$ cat src/rtl/hazard_scoreboard_pkg.sv
// Shared pipeline definitions for the hazard scoreboard: stage indices,
// forwarding code encodings and the tracker entry tag.
package hazard_scoreboard_pkg;

  localparam int STG_EX  = 1;
  localparam int STG_MEM = 2;

  // Forwarding code 0 selects the register file; code k selects the
  // output register of stage k.
  localparam int FWD_RF = 0;

  typedef struct packed {
    logic valid;
    logic is_load;
  } trk_tag_t;

  function automatic int stg_wb(input int depth);
    return depth;
  endfunction

  function automatic int fwd_width(input int depth);
    return (depth <= 2) ? 1 : $clog2(depth);
  endfunction

  // First stage whose output register holds the producer's result.
  function automatic int ready_stage(input logic is_load, input int load_lat);
    return is_load ? (STG_EX + load_lat) : STG_EX;
  endfunction

endpackage

$ cat src/rtl/hazard_scoreboard_if.sv
// ID-stage request and hazard/forwarding response bundle.
// Handshake: no valid/ready; id_* are sampled every cycle, stall answers combinationally.
interface hazard_scoreboard_if #(
  parameter int REG_AW = 5,
  parameter int FWD_W  = 2,
  parameter int CNT_W  = 16
);
  logic              id_valid;
  logic [REG_AW-1:0] id_rs;
  logic [REG_AW-1:0] id_rt;
  logic              id_use_rs;
  logic              id_use_rt;
  logic [REG_AW-1:0] id_rd;
  logic              id_wr;
  logic              id_is_load;
  logic              br_taken;
  logic              stall;
  logic              pc_write;
  logic              ifid_write;
  logic              ifid_flush;
  logic [FWD_W-1:0]  ex_fwd_a;
  logic [FWD_W-1:0]  ex_fwd_b;
  logic [CNT_W-1:0]  stall_cnt;
  logic [CNT_W-1:0]  flush_cnt;

  modport master (
    output id_valid, id_rs, id_rt, id_use_rs, id_use_rt, id_rd, id_wr,
           id_is_load, br_taken,
    input  stall, pc_write, ifid_write, ifid_flush, ex_fwd_a, ex_fwd_b,
           stall_cnt, flush_cnt
  );

  modport slave (
    input  id_valid, id_rs, id_rt, id_use_rs, id_use_rt, id_rd, id_wr,
           id_is_load, br_taken,
    output stall, pc_write, ifid_write, ifid_flush, ex_fwd_a, ex_fwd_b,
           stall_cnt, flush_cnt
  );
endinterface

$ cat src/rtl/hazard_tracker_stage.sv
// One in-flight writer slot of the tracker shift register.
module hazard_tracker_stage
  import hazard_scoreboard_pkg::*;
#(
  parameter int AW = 5
) (
  input  logic          clk,
  input  logic          rst,
  input  trk_tag_t      in_tag,
  input  logic [AW-1:0] in_rd,
  output trk_tag_t      out_tag,
  output logic [AW-1:0] out_rd
);

  always_ff @(posedge clk) begin
    if (rst) begin
      out_tag <= '0;
      out_rd  <= '0;
    end else begin
      out_tag.valid   <= in_tag.valid;
      out_tag.is_load <= in_tag.valid & in_tag.is_load;
      out_rd          <= in_rd;
    end
  end

endmodule

$ cat src/rtl/hazard_scoreboard.sv
// Depth/latency-generic stall and forwarding controller beside the ID stage,
// with saturating stall and flush event counters.
module hazard_scoreboard
  import hazard_scoreboard_pkg::*;
#(
  parameter int REG_AW   = 5,
  parameter int DEPTH    = 3,
  parameter int LOAD_LAT = 1,
  parameter int CNT_W    = 16
) (
  input  logic               clk,
  input  logic               rst,
  hazard_scoreboard_if.slave bus
);

  localparam int FWD_W = fwd_width(DEPTH);

  trk_tag_t          tag_d [1:DEPTH];
  trk_tag_t          tag_q [1:DEPTH];
  logic [REG_AW-1:0] rd_d  [1:DEPTH];
  logic [REG_AW-1:0] rd_q  [1:DEPTH];

  logic [DEPTH:1]    hit_a;
  logic [DEPTH:1]    hit_b;
  logic              stall_c;
  logic              issue;
  logic [FWD_W-1:0]  fwd_a_c;
  logic [FWD_W-1:0]  fwd_b_c;
  logic [FWD_W-1:0]  fwd_a_q;
  logic [FWD_W-1:0]  fwd_b_q;
  logic [CNT_W-1:0]  stall_cnt_q;
  logic [CNT_W-1:0]  flush_cnt_q;

  assign issue = bus.id_valid & ~stall_c;

  // A stalled or non-writing instruction enters EX as a bubble.
  assign tag_d[1].valid   = issue & bus.id_wr & (bus.id_rd != '0);
  assign tag_d[1].is_load = bus.id_is_load;
  assign rd_d[1]          = bus.id_rd;

  for (genvar g = 1; g <= DEPTH; g++) begin : g_stage
    if (g > 1) begin : g_link
      assign tag_d[g] = tag_q[g-1];
      assign rd_d[g]  = rd_q[g-1];
    end
    hazard_tracker_stage #(.AW(REG_AW)) u_stage (
      .clk     (clk),
      .rst     (rst),
      .in_tag  (tag_d[g]),
      .in_rd   (rd_d[g]),
      .out_tag (tag_q[g]),
      .out_rd  (rd_q[g])
    );
  end

  always_comb begin
    hit_a   = '0;
    hit_b   = '0;
    stall_c = 1'b0;
    fwd_a_c = '0;
    fwd_b_c = '0;
    for (int s = 1; s <= DEPTH; s++) begin
      hit_a[s] = bus.id_use_rs && tag_q[s].valid && (rd_q[s] == bus.id_rs) && (bus.id_rs != '0);
      hit_b[s] = bus.id_use_rt && tag_q[s].valid && (rd_q[s] == bus.id_rt) && (bus.id_rt != '0);
      if ((hit_a[s] || hit_b[s]) && (s < ready_stage(tag_q[s].is_load, LOAD_LAT)))
        stall_c = 1'b1;
    end
    stall_c = stall_c & bus.id_valid & ~rst;
    // Walk oldest to youngest so the youngest match is the last writer.
    // The WB stage is excluded: the register file is write-first.
    for (int s = DEPTH - 1; s >= 1; s--) begin
      if (hit_a[s]) fwd_a_c = FWD_W'(s);
      if (hit_b[s]) fwd_b_c = FWD_W'(s);
    end
  end

  always_ff @(posedge clk) begin
    if (rst) begin
      fwd_a_q     <= '0;
      fwd_b_q     <= '0;
      stall_cnt_q <= '0;
      flush_cnt_q <= '0;
    end else begin
      fwd_a_q <= issue ? fwd_a_c : '0;
      fwd_b_q <= issue ? fwd_b_c : '0;
      if (stall_c && (stall_cnt_q != '1))
        stall_cnt_q <= stall_cnt_q + 1'b1;
      if (bus.br_taken && !stall_c && (flush_cnt_q != '1))
        flush_cnt_q <= flush_cnt_q + 1'b1;
    end
  end

  assign bus.stall      = stall_c;
  assign bus.pc_write   = ~stall_c;
  assign bus.ifid_write = ~stall_c;
  assign bus.ifid_flush = bus.br_taken & ~stall_c & ~rst;
  assign bus.ex_fwd_a   = fwd_a_q;
  assign bus.ex_fwd_b   = fwd_b_q;
  assign bus.stall_cnt  = stall_cnt_q;
  assign bus.flush_cnt  = flush_cnt_q;

endmodule

$ cat src/flat_wrapper.sv
// flat-port wrapper written by rule: the top's interface ports become plain ports
module hazard_scoreboard_flat import hazard_scoreboard_pkg::*;
#(
  parameter int REG_AW   = 5,
  parameter int DEPTH    = 3,
  parameter int LOAD_LAT = 1,
  parameter int CNT_W    = 16
)
  (clk, rst, bus_id_valid, bus_id_rs, bus_id_rt, bus_id_use_rs, bus_id_use_rt, bus_id_rd, bus_id_wr, bus_id_is_load, bus_br_taken, bus_stall, bus_pc_write, bus_ifid_write, bus_ifid_flush, bus_ex_fwd_a, bus_ex_fwd_b, bus_stall_cnt, bus_flush_cnt);
  hazard_scoreboard_if #(.REG_AW(REG_AW), .FWD_W((2)), .CNT_W(CNT_W)) bus_i ();
  input  logic clk;
  input  logic rst;
  input wire logic [$bits(bus_i.id_valid)-1:0] bus_id_valid;
  input wire logic [$bits(bus_i.id_rs)-1:0] bus_id_rs;
  input wire logic [$bits(bus_i.id_rt)-1:0] bus_id_rt;
  input wire logic [$bits(bus_i.id_use_rs)-1:0] bus_id_use_rs;
  input wire logic [$bits(bus_i.id_use_rt)-1:0] bus_id_use_rt;
  input wire logic [$bits(bus_i.id_rd)-1:0] bus_id_rd;
  input wire logic [$bits(bus_i.id_wr)-1:0] bus_id_wr;
  input wire logic [$bits(bus_i.id_is_load)-1:0] bus_id_is_load;
  input wire logic [$bits(bus_i.br_taken)-1:0] bus_br_taken;
  output wire logic [$bits(bus_i.stall)-1:0] bus_stall;
  output wire logic [$bits(bus_i.pc_write)-1:0] bus_pc_write;
  output wire logic [$bits(bus_i.ifid_write)-1:0] bus_ifid_write;
  output wire logic [$bits(bus_i.ifid_flush)-1:0] bus_ifid_flush;
  output wire logic [$bits(bus_i.ex_fwd_a)-1:0] bus_ex_fwd_a;
  output wire logic [$bits(bus_i.ex_fwd_b)-1:0] bus_ex_fwd_b;
  output wire logic [$bits(bus_i.stall_cnt)-1:0] bus_stall_cnt;
  output wire logic [$bits(bus_i.flush_cnt)-1:0] bus_flush_cnt;
  assign bus_i.id_valid = bus_id_valid;
  assign bus_i.id_rs = bus_id_rs;
  assign bus_i.id_rt = bus_id_rt;
  assign bus_i.id_use_rs = bus_id_use_rs;
  assign bus_i.id_use_rt = bus_id_use_rt;
  assign bus_i.id_rd = bus_id_rd;
  assign bus_i.id_wr = bus_id_wr;
  assign bus_i.id_is_load = bus_id_is_load;
  assign bus_i.br_taken = bus_br_taken;
  assign bus_stall = bus_i.stall;
  assign bus_pc_write = bus_i.pc_write;
  assign bus_ifid_write = bus_i.ifid_write;
  assign bus_ifid_flush = bus_i.ifid_flush;
  assign bus_ex_fwd_a = bus_i.ex_fwd_a;
  assign bus_ex_fwd_b = bus_i.ex_fwd_b;
  assign bus_stall_cnt = bus_i.stall_cnt;
  assign bus_flush_cnt = bus_i.flush_cnt;
  hazard_scoreboard #(.REG_AW(REG_AW), .DEPTH(DEPTH), .LOAD_LAT(LOAD_LAT), .CNT_W(CNT_W)) u_core (.clk(clk), .rst(rst), .bus(bus_i));
endmodule
$ cat config.mk
export PLATFORM = asap7
export DESIGN_NAME = hazard_scoreboard_flat
export DESIGN_NICKNAME = d
export VERILOG_FILES = /design/src/rtl/hazard_scoreboard_pkg.sv /design/src/rtl/hazard_scoreboard_if.sv /design/src/rtl/hazard_tracker_stage.sv /design/src/rtl/hazard_scoreboard.sv /design/src/flat_wrapper.sv
export SDC_FILE = /design/constraint.sdc
export NUM_CORES = 1
export LEC_CHECK = 0
export BUFFER_PORTS_ARGS = -buffer_cell BUFx2_ASAP7_75t_R
export CAP_MARGIN = 20
export CORE_MARGIN = 1
export CORE_UTILIZATION = 55
export CORNER = TC
export DETAILED_ROUTE_END_ITERATION = 16
export PLACE_DENSITY = 0.81
export SLEW_MARGIN = 20
export SYNTH_ARGS = -nofsm -noshare
export SYNTH_HDL_FRONTEND = slang
export SYNTH_HIERARCHICAL = 1
export SYNTH_MINIMUM_KEEP_SIZE = 0
export SYNTH_SLANG_ARGS = --single-unit
$ cat constraint.sdc
# times in ps, capacitances in fF
create_clock -name clk -period 910 [get_ports clk]
set_input_delay 182 -clock clk [delete_from_list [all_inputs] [get_ports clk]]
set_output_delay 182 -clock clk [all_outputs]
set_load 0.5 [all_outputs]
==> results of run 1 <==
-- per-layer routing --
metal  up-vias  track usage [%]  part of all wire, %
M7           -                0                    0
M6           0                0                    0
M5           0            2.453                  3.3
M4          30            2.882                  7.7
M3         142            16.09                   48
M2        1483            17.50                   41
M1        1141                -                    -
-- power by group --
| part | switching [mW] | total [mW] | leakage (nW) | internal (mW) |
|---|---|---|---|---|
| Combinational | 0.00531 | 0.0117 | 27.6 | 0.00638 |
| Sequential | 0.000356 | 0.0643 | 10.8 | 0.0639 |
| Clock | 0.0221 | 0.0440 | 1.52 | 0.0219 |
| Total | 0.0278 | 0.120 | 39.9 | 0.0922 |
-- worst max-delay path: stages --
cell,delay (ps)
BUFx2_ASAP7_75t_R,19
XNOR2x2_ASAP7_75t_R,29
AND4x1_ASAP7_75t_R,30
AND5x1_ASAP7_75t_R,52
OA21x2_ASAP7_75t_R,49
INVx2_ASAP7_75t_R,68
AND3x1_ASAP7_75t_R,38
BUFx2_ASAP7_75t_R,19
-- layout make-up --
cell class,instances,share of cell area [%]
clock buffer,7,2.276
clock inverter,1,0.2639
inverter,64,6.497
multi-input combinational,180,44.26
sequential,49,32.32
tap,60,3.958
timing repair buffer,63,10.42
-- flip-flops by register name, summed over array words and instances (netlist names) --
signal / flops
u_core/bus.ex_fwd_b: 2
u_core/bus.ex_fwd_a: 2
u_core/bus.flush_cnt: 16
u_core/g_stage.u_stage/out_tag: 3
u_core/bus.stall_cnt: 16
u_core/g_stage.u_stage/out_rd: 10
-- worst min path at each step --
stage / start / to / slack [ps] / cells past startpoint
floorplan: u_core/bus.flush_cnt[15] / u_core/bus.flush_cnt[14] / 54 / 1
global placement: u_core/bus.stall_cnt[15] / u_core/bus.stall_cnt[15] / 57 / 1
detailed placement: u_core/bus.stall_cnt[15] / u_core/bus.stall_cnt[15] / 57 / 1
CTS: u_core/bus.stall_cnt[15] / u_core/bus.stall_cnt[15] / 56 / 1
global route: u_core/bus.flush_cnt[15] / u_core/bus.flush_cnt[14] / 59 / 1
finish: u_core/bus.stall_cnt[15] / u_core/bus.stall_cnt[15] / 55 / 1
-- cells in the final DEF, fill, tap and decap left out --
cell type / count
NOR2x1_ASAP7_75t_R: 6
AND2x2_ASAP7_75t_R: 17
INVx3_ASAP7_75t_R: 2
OR3x1_ASAP7_75t_R: 10
OAI21x1_ASAP7_75t_R: 6
INVx2_ASAP7_75t_R: 1
XNOR2x2_ASAP7_75t_R: 18
OA21x2_ASAP7_75t_R: 5
DFFHQNx1_ASAP7_75t_R: 49
OR5x2_ASAP7_75t_R: 1
BUFx24_ASAP7_75t_R: 1
OR4x2_ASAP7_75t_R: 2
AND3x1_ASAP7_75t_R: 26
NAND2x1_ASAP7_75t_R: 11
OR4x1_ASAP7_75t_R: 15
OR2x2_ASAP7_75t_R: 5
AND5x1_ASAP7_75t_R: 9
NOR3x1_ASAP7_75t_R: 1
BUFx2_ASAP7_75t_R: 67
AO31x2_ASAP7_75t_R: 3
INVx6_ASAP7_75t_R: 1
AND3x2_ASAP7_75t_R: 1
XOR2x2_ASAP7_75t_R: 1
XNOR2x1_ASAP7_75t_R: 1
BUFx10_ASAP7_75t_R: 1
AOI211x1_ASAP7_75t_R: 2
AOI221x1_ASAP7_75t_R: 1
INVx1_ASAP7_75t_R: 61
AND4x1_ASAP7_75t_R: 4
OA211x2_ASAP7_75t_R: 5
AOI21x1_ASAP7_75t_R: 8
AO21x1_ASAP7_75t_R: 14
OR5x1_ASAP7_75t_R: 7
BUFx3_ASAP7_75t_R: 1
OA22x2_ASAP7_75t_R: 1
-- metrics by stage --
| stage | setup slack [ps] | instance area, sq um | utilization [%] | cells |
|---|---|---|---|---|
| after global routing | 230.4 | 44.21 | 66.49 | 424 |
| after detailed placement | 240.9 | 43.08 | 64.80 | 416 |
| final | 239.2 | 44.21 | 66.49 | 424 |
| after CTS | 239.7 | 44.21 | 66.49 | 424 |
| after floorplan | 342.4 | 37.56 | - | 303 |
| after global placement | 244.6 | 43.08 | 64.80 | 416 |
==> run_summary.xml, run 1 <==
<?xml version="1.0" encoding="UTF-8"?>
<metrics>
  <group name="route">
    <metric name="firstDrtPassIters" unit="">2</metric>
    <metric name="ant_nets" unit="">0</metric>
    <metric name="viasPerCell" unit="">6.594</metric>
    <metric name="vias" unit="">2796</metric>
    <metric name="routed-wl-m3" unit="microns">330</metric>
    <metric name="drc" unit="">0</metric>
    <metric name="detailedRoute.firstIterationViolations" unit="">48</metric>
    <metric name="wl_per_cell" unit="microns">1.620</metric>
    <metric name="m4WireLength" unit="microns">53</metric>
    <metric name="wl" unit="microns">687</metric>
    <metric name="drt-m2-wl" unit="microns">280</metric>
  </group>
  <group name="layout">
    <metric name="multiInputGateArea" unit="sq um">19.57</metric>
    <metric name="final_net_count" unit="">386</metric>
    <metric name="drive_above_1_share" unit="%">36.54</metric>
    <metric name="ff_latch_area" unit="sq um">14.29</metric>
    <metric name="num-fill-cells" unit="">380</metric>
    <metric name="antennaDiodeCount" unit="">0</metric>
    <metric name="areaGrowthSynthToFinish" unit="%">17.70</metric>
  </group>
  <group name="timing">
    <metric name="drv_slew" unit="">0</metric>
    <metric name="finalSetupViolCount" unit="">0</metric>
    <metric name="fmaxAchievable" unit="GHz">1.491</metric>
    <metric name="timing.clock.skew" unit="ps">6.955</metric>
    <metric name="worst_pin_slew" unit="ps">155.3</metric>
    <metric name="holdWs" unit="ps">55.28</metric>
    <metric name="timing.setup.tns" unit="ps">0</metric>
    <metric name="rsz0062_at_grt" unit="">no</metric>
    <metric name="hold_viol_final" unit="">0</metric>
    <metric name="finalCritPeriodShare" unit="%">73.71</metric>
    <metric name="slew_headroom" unit="%">51.47</metric>
    <metric name="period_needed" unit="ps">670.8</metric>
  </group>
  <group name="floorplan">
    <metric name="die_area" unit="sq um">105.3</metric>
    <metric name="chipWidth" unit="microns">10.26</metric>
    <metric name="io-pin-count" unit="">63</metric>
    <metric name="design.core.area" unit="sq um">66.48</metric>
    <metric name="initial_core_util" unit="%">56.49</metric>
    <metric name="die_y" unit="microns">10.26</metric>
    <metric name="number_of_rows_created_at_floorplan" unit="">30</metric>
  </group>
  <group name="yosys">
    <metric name="syn_nets" unit="">326</metric>
    <metric name="synth_area_per_cell" unit="sq um">0.1240</metric>
    <metric name="syn_area" unit="sq um">37.56</metric>
    <metric name="synthesis.instances" unit="">303</metric>
    <metric name="yosysWarningCount" unit="">35</metric>
  </group>
  <group name="critical_path">
    <metric name="worst_r2r_start" unit="">u_core/g_stage[1].u_stage/out_rd[2]</metric>
    <metric name="r2r_end" unit="">u_core/bus.ex_fwd_b[1]</metric>
    <metric name="arrival" unit="ps">489</metric>
    <metric name="critical_path_class" unit="">in -&gt; out</metric>
    <metric name="startpoint" unit="">bus_id_rs[0]</metric>
    <metric name="rr_worst_depth" unit="">8</metric>
    <metric name="critPathRequiredTime" unit="ps">728</metric>
    <metric name="worst_setup_path_endpoint" unit="">bus_ifid_flush</metric>
    <metric name="reg2reg_slack" unit="ps">499</metric>
    <metric name="cp-end-kind" unit="">primary output</metric>
    <metric name="critical_path_fanout_max" unit="">37</metric>
    <metric name="critPathLaunchType" unit="">input pin</metric>
  </group>
  <group name="clocking">
    <metric name="clkSlewWorstSetupHoldPaths" unit="ps">46</metric>
    <metric name="cts_repair_resize_count" unit="">0</metric>
    <metric name="clockBufferDepth" unit="">2</metric>
    <metric name="tritoncts" unit="">built</metric>
    <metric name="cts.htree.levels" unit="">2</metric>
    <metric name="cts_sinks" unit="">49</metric>
    <metric name="cts_made_buffers" unit="">5</metric>
    <metric name="postCtsHoldBufs" unit="">0</metric>
    <metric name="cts_post_setup_buffers_inserted" unit="">0</metric>
    <metric name="clk-insertion-delay-late" unit="ps">59</metric>
    <metric name="clock_tree.root_cell" unit="">BUFx2_ASAP7_75t_R</metric>
  </group>
  <group name="min_path">
    <metric name="hold_class" unit="">reg -&gt; reg</metric>
  </group>
  <group name="place">
    <metric name="io_buffer_count" unit="">62</metric>
    <metric name="place_congestion" unit="">0.5504</metric>
    <metric name="dp_hpwl" unit="microns">530.9</metric>
  </group>
  <group name="global_routing">
    <metric name="grt.overflow.total" unit="">0</metric>
    <metric name="grt_pass1_wl" unit="microns">1124</metric>
    <metric name="maximum_number_of_pins_on_one_net_before_global_route_repair" unit="">38</metric>
    <metric name="grt_pass1_vias" unit="">2611</metric>
    <metric name="groute.usage.overall" unit="%">7.992</metric>
  </group>
  <group name="power_and_ir_drop">
    <metric name="cellLeakagePower" unit="nW">39.95</metric>
    <metric name="vdd_drop_max" unit="V">0.001411</metric>
    <metric name="power_per_cell_area" unit="nW/um^2">2714</metric>
    <metric name="total_power" unit="mW">0.1200</metric>
  </group>
  <group name="outcome">
    <metric name="run_status" unit="">completed</metric>
  </group>
  <group name="flow_run">
    <metric name="cap_violations" unit="">0</metric>
  </group>
</metrics>
No activity file was read; power rests on OpenSTA's default activity.
==> inputs of run 2 (changes only) <==
- ABC_AREA: default -> 1
- PLACE_DENSITY: 0.81 -> 0.79
- clock period: 910 -> 670 ps (I/O delays scaled with it)
==> run_summary.xml, run 2 <==
<?xml version="1.0" encoding="UTF-8"?>
<metrics>
  <group name="floorplan">
    <metric name="die_area" unit="sq um">134.3</metric>
    <metric name="die_y" unit="microns">11.59</metric>
    <metric name="chipWidth" unit="microns">11.59</metric>
    <metric name="io-pin-count" unit="">63</metric>
    <metric name="design.core.area" unit="sq um">90.32</metric>
    <metric name="number_of_rows_created_at_floorplan" unit="">35</metric>
    <metric name="initial_core_util" unit="%">55.98</metric>
  </group>
  <group name="route">
    <metric name="wl" unit="microns">807</metric>
    <metric name="vias" unit="">3254</metric>
    <metric name="firstDrtPassIters" unit="">4</metric>
    <metric name="drc" unit="">0</metric>
    <metric name="wl_per_cell" unit="microns">1.467</metric>
    <metric name="detailedRoute.firstIterationViolations" unit="">39</metric>
    <metric name="ant_nets" unit="">0</metric>
    <metric name="viasPerCell" unit="">5.916</metric>
  </group>
  <group name="yosys">
    <metric name="synthesis.instances" unit="">420</metric>
    <metric name="synth_area_per_cell" unit="sq um">0.1204</metric>
    <metric name="yosysWarningCount" unit="">35</metric>
    <metric name="syn_area" unit="sq um">50.56</metric>
    <metric name="syn_nets" unit="">443</metric>
  </group>
  <group name="critical_path">
    <metric name="critical_path_class" unit="">in -&gt; out</metric>
    <metric name="critical_path_fanout_max" unit="">16</metric>
    <metric name="critPathRequiredTime" unit="ps">536</metric>
    <metric name="critPathLaunchType" unit="">input pin</metric>
    <metric name="rr_worst_depth" unit="">9</metric>
    <metric name="cp-end-kind" unit="">primary output</metric>
    <metric name="arrival" unit="ps">359</metric>
  </group>
  <group name="layout">
    <metric name="num-fill-cells" unit="">519</metric>
    <metric name="most-common-layout-cells" unit="">INVx1_ASAP7_75t_R, BUFx2_ASAP7_75t_R, NAND2x1_ASAP7_75t_R</metric>
    <metric name="final_cell_area" unit="sq um">56.64</metric>
    <metric name="instances_no_fill" unit="">550</metric>
    <metric name="antennaDiodeCount" unit="">0</metric>
    <metric name="final_net_count" unit="">502</metric>
    <metric name="layout_commonest_cell" unit="">INVx1_ASAP7_75t_R</metric>
    <metric name="areaGrowthSynthToFinish" unit="%">12.03</metric>
    <metric name="drive_above_1_share" unit="%">27.50</metric>
    <metric name="final_util" unit="%">62.71</metric>
  </group>
  <group name="global_routing">
    <metric name="maximum_number_of_pins_on_one_net_before_global_route_repair" unit="">36</metric>
    <metric name="grt_pass1_vias" unit="">3297</metric>
    <metric name="groute.usage.overall" unit="%">7.812</metric>
    <metric name="grt.overflow.total" unit="">0</metric>
    <metric name="grt_pass1_wl" unit="microns">1391</metric>
  </group>
  <group name="timing">
    <metric name="timing.clock.skew" unit="ps">7.322</metric>
    <metric name="fmaxAchievable" unit="GHz">2.030</metric>
    <metric name="finalCritPeriodShare" unit="%">73.51</metric>
    <metric name="postLayoutSetupSlackWorst" unit="ps">177.5</metric>
    <metric name="period_needed" unit="ps">492.5</metric>
    <metric name="timing.setup.tns" unit="ps">0</metric>
    <metric name="hold_viol_final" unit="">0</metric>
    <metric name="drv_slew" unit="">0</metric>
    <metric name="rsz0062_at_grt" unit="">no</metric>
    <metric name="finalSetupViolCount" unit="">0</metric>
    <metric name="slew_headroom" unit="%">44.39</metric>
    <metric name="worst_pin_slew" unit="ps">177.9</metric>
  </group>
  <group name="clocking">
    <metric name="cts_repair_resize_count" unit="">0</metric>
    <metric name="postCtsHoldBufs" unit="">0</metric>
    <metric name="cts.htree.levels" unit="">2</metric>
    <metric name="tritoncts" unit="">built</metric>
    <metric name="clkSlewWorstSetupHoldPaths" unit="ps">48</metric>
    <metric name="cts_sinks" unit="">49</metric>
    <metric name="clock_tree.root_cell" unit="">BUFx2_ASAP7_75t_R</metric>
    <metric name="cts_made_buffers" unit="">5</metric>
    <metric name="clk-insertion-delay-late" unit="ps">59</metric>
    <metric name="clockBufferDepth" unit="">2</metric>
    <metric name="cts_post_setup_buffers_inserted" unit="">0</metric>
  </group>
  <group name="place">
    <metric name="cell_count_after_placement" unit="">542</metric>
    <metric name="io_buffer_count" unit="">62</metric>
    <metric name="place_congestion" unit="">0.5352</metric>
    <metric name="placement.setup.worst_slack" unit="ps">177.3</metric>
    <metric name="dp_hpwl" unit="microns">662.5</metric>
    <metric name="dpl_cell_area" unit="sq um">55.80</metric>
  </group>
  <group name="outcome">
    <metric name="run_status" unit="">completed</metric>
  </group>
  <group name="power_and_ir_drop">
    <metric name="power_per_cell_area" unit="nW/um^2">2856</metric>
    <metric name="p_comb_share" unit="%">15.2</metric>
    <metric name="cellLeakagePower" unit="nW">47.61</metric>
    <metric name="flop_pwr_share" unit="%">54.4</metric>
    <metric name="clock_power_share" unit="%">30.4</metric>
    <metric name="vdd_drop_max" unit="V">0.001059</metric>
    <metric name="netSwitchingFraction" unit="%">26.96</metric>
    <metric name="cellInternalPower" unit="mW">0.1181</metric>
    <metric name="power_switching" unit="mW">0.04360</metric>
  </group>
  <group name="min_path">
    <metric name="hold_class" unit="">reg -&gt; reg</metric>
    <metric name="holdPathStages" unit="">1</metric>
  </group>
  <group name="flow_run">
    <metric name="cap_violations" unit="">0</metric>
  </group>
</metrics>
==> run 2: cell types whose count changed in the layout (fill, tap and decap cells not counted), sizes merged, moves of 7 or more <==
cell / change
AND2: -12
NAND2: +47
OR3: -7
INV: +28
AO21: -13
XOR2: +27
XNOR2: -12
OAI21: +15
NAND3: +23
OR4: -16
NOR2: +55
AND5: -9
AOI21: +23
AND3: -14
==> run 2: metal layers <==
layer	GRT usage (%)	up-vias	wire length (microns)
M5	2.709	0	39
M4	2.200	44	55
M6	0	0	0
M7	0	-	0
M3	16.50	121	398
M1	-	1381	-
M2	16.54	1708	313
==> run 2: final cells by class <==
type,count,area (sq um),area share [%]
multi-input cells,264,30.40,53.67
flip-flops and latches,49,14.29,25.23
repair buffers,66,4.870,8.597
inverters,93,4.199,7.413
well taps,70,2.041,3.604
clock buffers,8,0.8456,1.493
==> run 2: stage by stage <==
stage	power (mW)	hold WS, ps
6_report	0.1617	53.90
3_3_place_gp	0.1164	53.69
4_1_cts	0.1627	53.68
3_5_place_dp	0.1168	54.12
5_1_grt	0.1663	55.80
2_1_floorplan	0.1120	52.01
==> run 2: worst paths after layout <==
kind | start | end | slack, ps
hold reg to reg | u_core/bus.stall_cnt[15] | u_core/bus.stall_cnt[15] | 54
setup reg to reg | u_core/bus.flush_cnt[0] | u_core/bus.flush_cnt[6] | 253
setup / recovery | bus_id_rs[3] | bus_ifid_flush | 177
hold / removal | u_core/bus.stall_cnt[15] | u_core/bus.stall_cnt[15] | 54
==> run 2: power by group through the flow <==
stage,clock network (mW),registers (mW),logic (mW)
finish,0.0491,0.0880,0.0246
global route,0.0520,0.0881,0.0261
CTS,0.0498,0.0880,0.0248
detailed placement,0,0.0920,0.0248
global placement,0,0.0920,0.0245
floorplan,0,0.0917,0.0203
==> run 2: worst max-delay path, stage by stage <==
cell,delay (ps)
BUFx2_ASAP7_75t_R,20
INVx1_ASAP7_75t_R,17
NAND2x1_ASAP7_75t_R,13
NAND3x1_ASAP7_75t_R,22
INVx1_ASAP7_75t_R,13
NAND2x1_ASAP7_75t_R,13
NOR2x1_ASAP7_75t_R,15
OAI21x1_ASAP7_75t_R,14
BUFx3_ASAP7_75t_R,43
AND3x1_ASAP7_75t_R,35
BUFx2_ASAP7_75t_R,18
==> inputs of run 3 (changes only) <==
- ABC_AREA: 1 -> 0
- PLACE_DENSITY: 0.79 -> 0.81
- clock period: 670 -> 465 ps (I/O delays scaled with it)
==> run_summary.xml, run 3 (synthesis gave the netlist of run 1 again) <==
<?xml version="1.0" encoding="UTF-8"?>
<metrics>
  <group name="critical_path">
    <metric name="critPathRequiredTime" unit="ps">372</metric>
    <metric name="arrival" unit="ps">354</metric>
    <metric name="critical_path_class" unit="">reg -&gt; out</metric>
    <metric name="critPathLaunchType" unit="">flop</metric>
    <metric name="critical_path_fanout_max" unit="">9</metric>
    <metric name="cp-end-kind" unit="">primary output</metric>
  </group>
  <group name="timing">
    <metric name="finalCritPeriodShare" unit="%">96.10</metric>
    <metric name="worst_pin_slew" unit="ps">79.88</metric>
    <metric name="holdWs" unit="ps">41.68</metric>
    <metric name="drv_slew" unit="">0</metric>
    <metric name="rsz0062_at_grt" unit="">no</metric>
    <metric name="postLayoutSetupSlackWorst" unit="ps">18.11</metric>
    <metric name="fmaxAchievable" unit="GHz">2.238</metric>
    <metric name="timing.clock.skew" unit="ps">7.039</metric>
    <metric name="hold_viol_final" unit="">0</metric>
    <metric name="timing.setup.tns" unit="ps">0</metric>
    <metric name="finalSetupViolCount" unit="">0</metric>
    <metric name="slew_headroom" unit="%">75.04</metric>
    <metric name="period_needed" unit="ps">446.9</metric>
  </group>
  <group name="place">
    <metric name="place_congestion" unit="">0.5632</metric>
    <metric name="io_buffer_count" unit="">62</metric>
    <metric name="dp_hpwl" unit="microns">545.9</metric>
    <metric name="cell_count_after_placement" unit="">421</metric>
    <metric name="placement.setup.worst_slack" unit="ps">47.36</metric>
  </group>
  <group name="clocking">
    <metric name="tritoncts" unit="">built</metric>
    <metric name="cts_made_buffers" unit="">5</metric>
    <metric name="cts_repair_resize_count" unit="">0</metric>
    <metric name="clock_tree.root_cell" unit="">BUFx2_ASAP7_75t_R</metric>
    <metric name="cts.htree.levels" unit="">2</metric>
    <metric name="clkSlewWorstSetupHoldPaths" unit="ps">49</metric>
    <metric name="postCtsHoldBufs" unit="">0</metric>
    <metric name="clockBufferDepth" unit="">2</metric>
    <metric name="clk-insertion-delay-late" unit="ps">60</metric>
    <metric name="cts_sinks" unit="">49</metric>
    <metric name="cts_post_setup_buffers_inserted" unit="">0</metric>
  </group>
  <group name="route">
    <metric name="wl_per_cell" unit="microns">1.580</metric>
    <metric name="ant_nets" unit="">0</metric>
    <metric name="viasPerCell" unit="">6.538</metric>
    <metric name="firstDrtPassIters" unit="">3</metric>
    <metric name="wl" unit="microns">678</metric>
    <metric name="drc" unit="">0</metric>
    <metric name="detailedRoute.firstIterationViolations" unit="">44</metric>
    <metric name="vias" unit="">2805</metric>
  </group>
  <group name="layout">
    <metric name="final_util" unit="%">67.02</metric>
    <metric name="final_net_count" unit="">391</metric>
    <metric name="most-common-layout-cells" unit="">BUFx2_ASAP7_75t_R, INVx1_ASAP7_75t_R, DFFHQNx1_ASAP7_75t_R</metric>
    <metric name="drive_above_1_share" unit="%">37.40</metric>
    <metric name="antennaDiodeCount" unit="">0</metric>
    <metric name="layout_commonest_cell" unit="">BUFx2_ASAP7_75t_R</metric>
    <metric name="areaGrowthSynthToFinish" unit="%">18.63</metric>
    <metric name="instances_no_fill" unit="">429</metric>
  </group>
  <group name="power_and_ir_drop">
    <metric name="power_per_cell_area" unit="nW/um^2">5147</metric>
    <metric name="vdd_drop_max" unit="V">0.001937</metric>
    <metric name="cellLeakagePower" unit="nW">40.72</metric>
  </group>
  <group name="global_routing">
    <metric name="maximum_number_of_pins_on_one_net_before_global_route_repair" unit="">27</metric>
    <metric name="groute.usage.overall" unit="%">7.967</metric>
    <metric name="grt_pass1_wl" unit="microns">1143</metric>
    <metric name="grt.overflow.total" unit="">0</metric>
    <metric name="grt_pass1_vias" unit="">2639</metric>
  </group>
  <group name="min_path">
    <metric name="hold_class" unit="">in -&gt; reg</metric>
  </group>
  <group name="floorplan">
    <metric name="die_y" unit="microns">10.26</metric>
    <metric name="io-pin-count" unit="">63</metric>
    <metric name="chipWidth" unit="microns">10.26</metric>
    <metric name="die_area" unit="sq um">105.3</metric>
    <metric name="design.core.area" unit="sq um">66.48</metric>
    <metric name="initial_core_util" unit="%">56.49</metric>
    <metric name="number_of_rows_created_at_floorplan" unit="">30</metric>
  </group>
  <group name="flow_run">
    <metric name="cap_violations" unit="">0</metric>
  </group>
  <group name="outcome">
    <metric name="run_status" unit="">completed</metric>
  </group>
</metrics>
## run 3: cell types whose count changed in the layout (fill, tap and decap cells not counted), sizes merged, moves of 9 or more
cell   previous run  this run
AND2              5        17
AND3             13        27
AND5              0         9
AO21              1        14
AOI21            31         8
INV              93        66
NAND2            58        11
NAND3            23         0
NOR2             61         6
OAI21            21         6
OR4               1        17
XNOR2             7        19
XOR2             28         1
## run 3: metrics by stage
step / power, mW / area (sq um)
global placement: 0.1542 / 43.52
CTS: 0.2300 / 44.56
detailed placement: 0.1546 / 43.52
global route: 0.2344 / 44.56
floorplan: 0.1478 / 37.56
finish: 0.2294 / 44.56
## run 3: final timing paths
path	start	to	slack (ps)	cells after the start
worst min register to register	u_core/bus.flush_cnt[15]	u_core/bus.flush_cnt[14]	56	1
worst max-delay path	u_core/g_stage[1].u_stage/out_rd[2]	bus_pc_write	18	8
worst min-delay path	bus_id_is_load	u_core/g_stage[1].u_stage/out_tag[0]	42	2
worst max register to register	u_core/g_stage[1].u_stage/out_rd[2]	u_core/bus.stall_cnt[3]	110	9
## run 3: layout make-up
class / count / area [sq um]
fillers: 362 / 21.93
multi-input cells: 180 / 19.57
flip-flops and latches: 49 / 14.29
repair buffers: 68 / 5.045
inverters: 64 / 2.872
well taps: 60 / 1.750
clock buffers: 6 / 0.8019
clock inverters: 2 / 0.2333
## run 3: critical path: stages, from the launching register on
cell	delay, ps
DFFHQNx1_ASAP7_75t_R	59
INVx1_ASAP7_75t_R	19
XNOR2x2_ASAP7_75t_R	33
AND4x1_ASAP7_75t_R	29
AND5x1_ASAP7_75t_R	53
OA21x2_ASAP7_75t_R	32
INVx2_ASAP7_75t_R	16
BUFx3_ASAP7_75t_R	30
BUFx2_ASAP7_75t_R	23
## run 3: per-layer routing
| layer | track usage, % | wire [microns] | vias up |
|---|---|---|---|
| M1 | - | - | 1151 |
| M2 | 17.27 | 273 | 1486 |
| M3 | 16.06 | 322 | 137 |
| M4 | 3.069 | 59 | 31 |
| M5 | 2.375 | 22 | 0 |
| M6 | 0 | 0 | 0 |
| M7 | 0 | 0 | - |
## run 3: power by group
group	switching [mW]	leakage (nW)	internal [mW]
Sequential	0.000680	10.8	0.125
Combinational	0.0104	28.5	0.0126
Clock	0.0450	1.36	0.0356
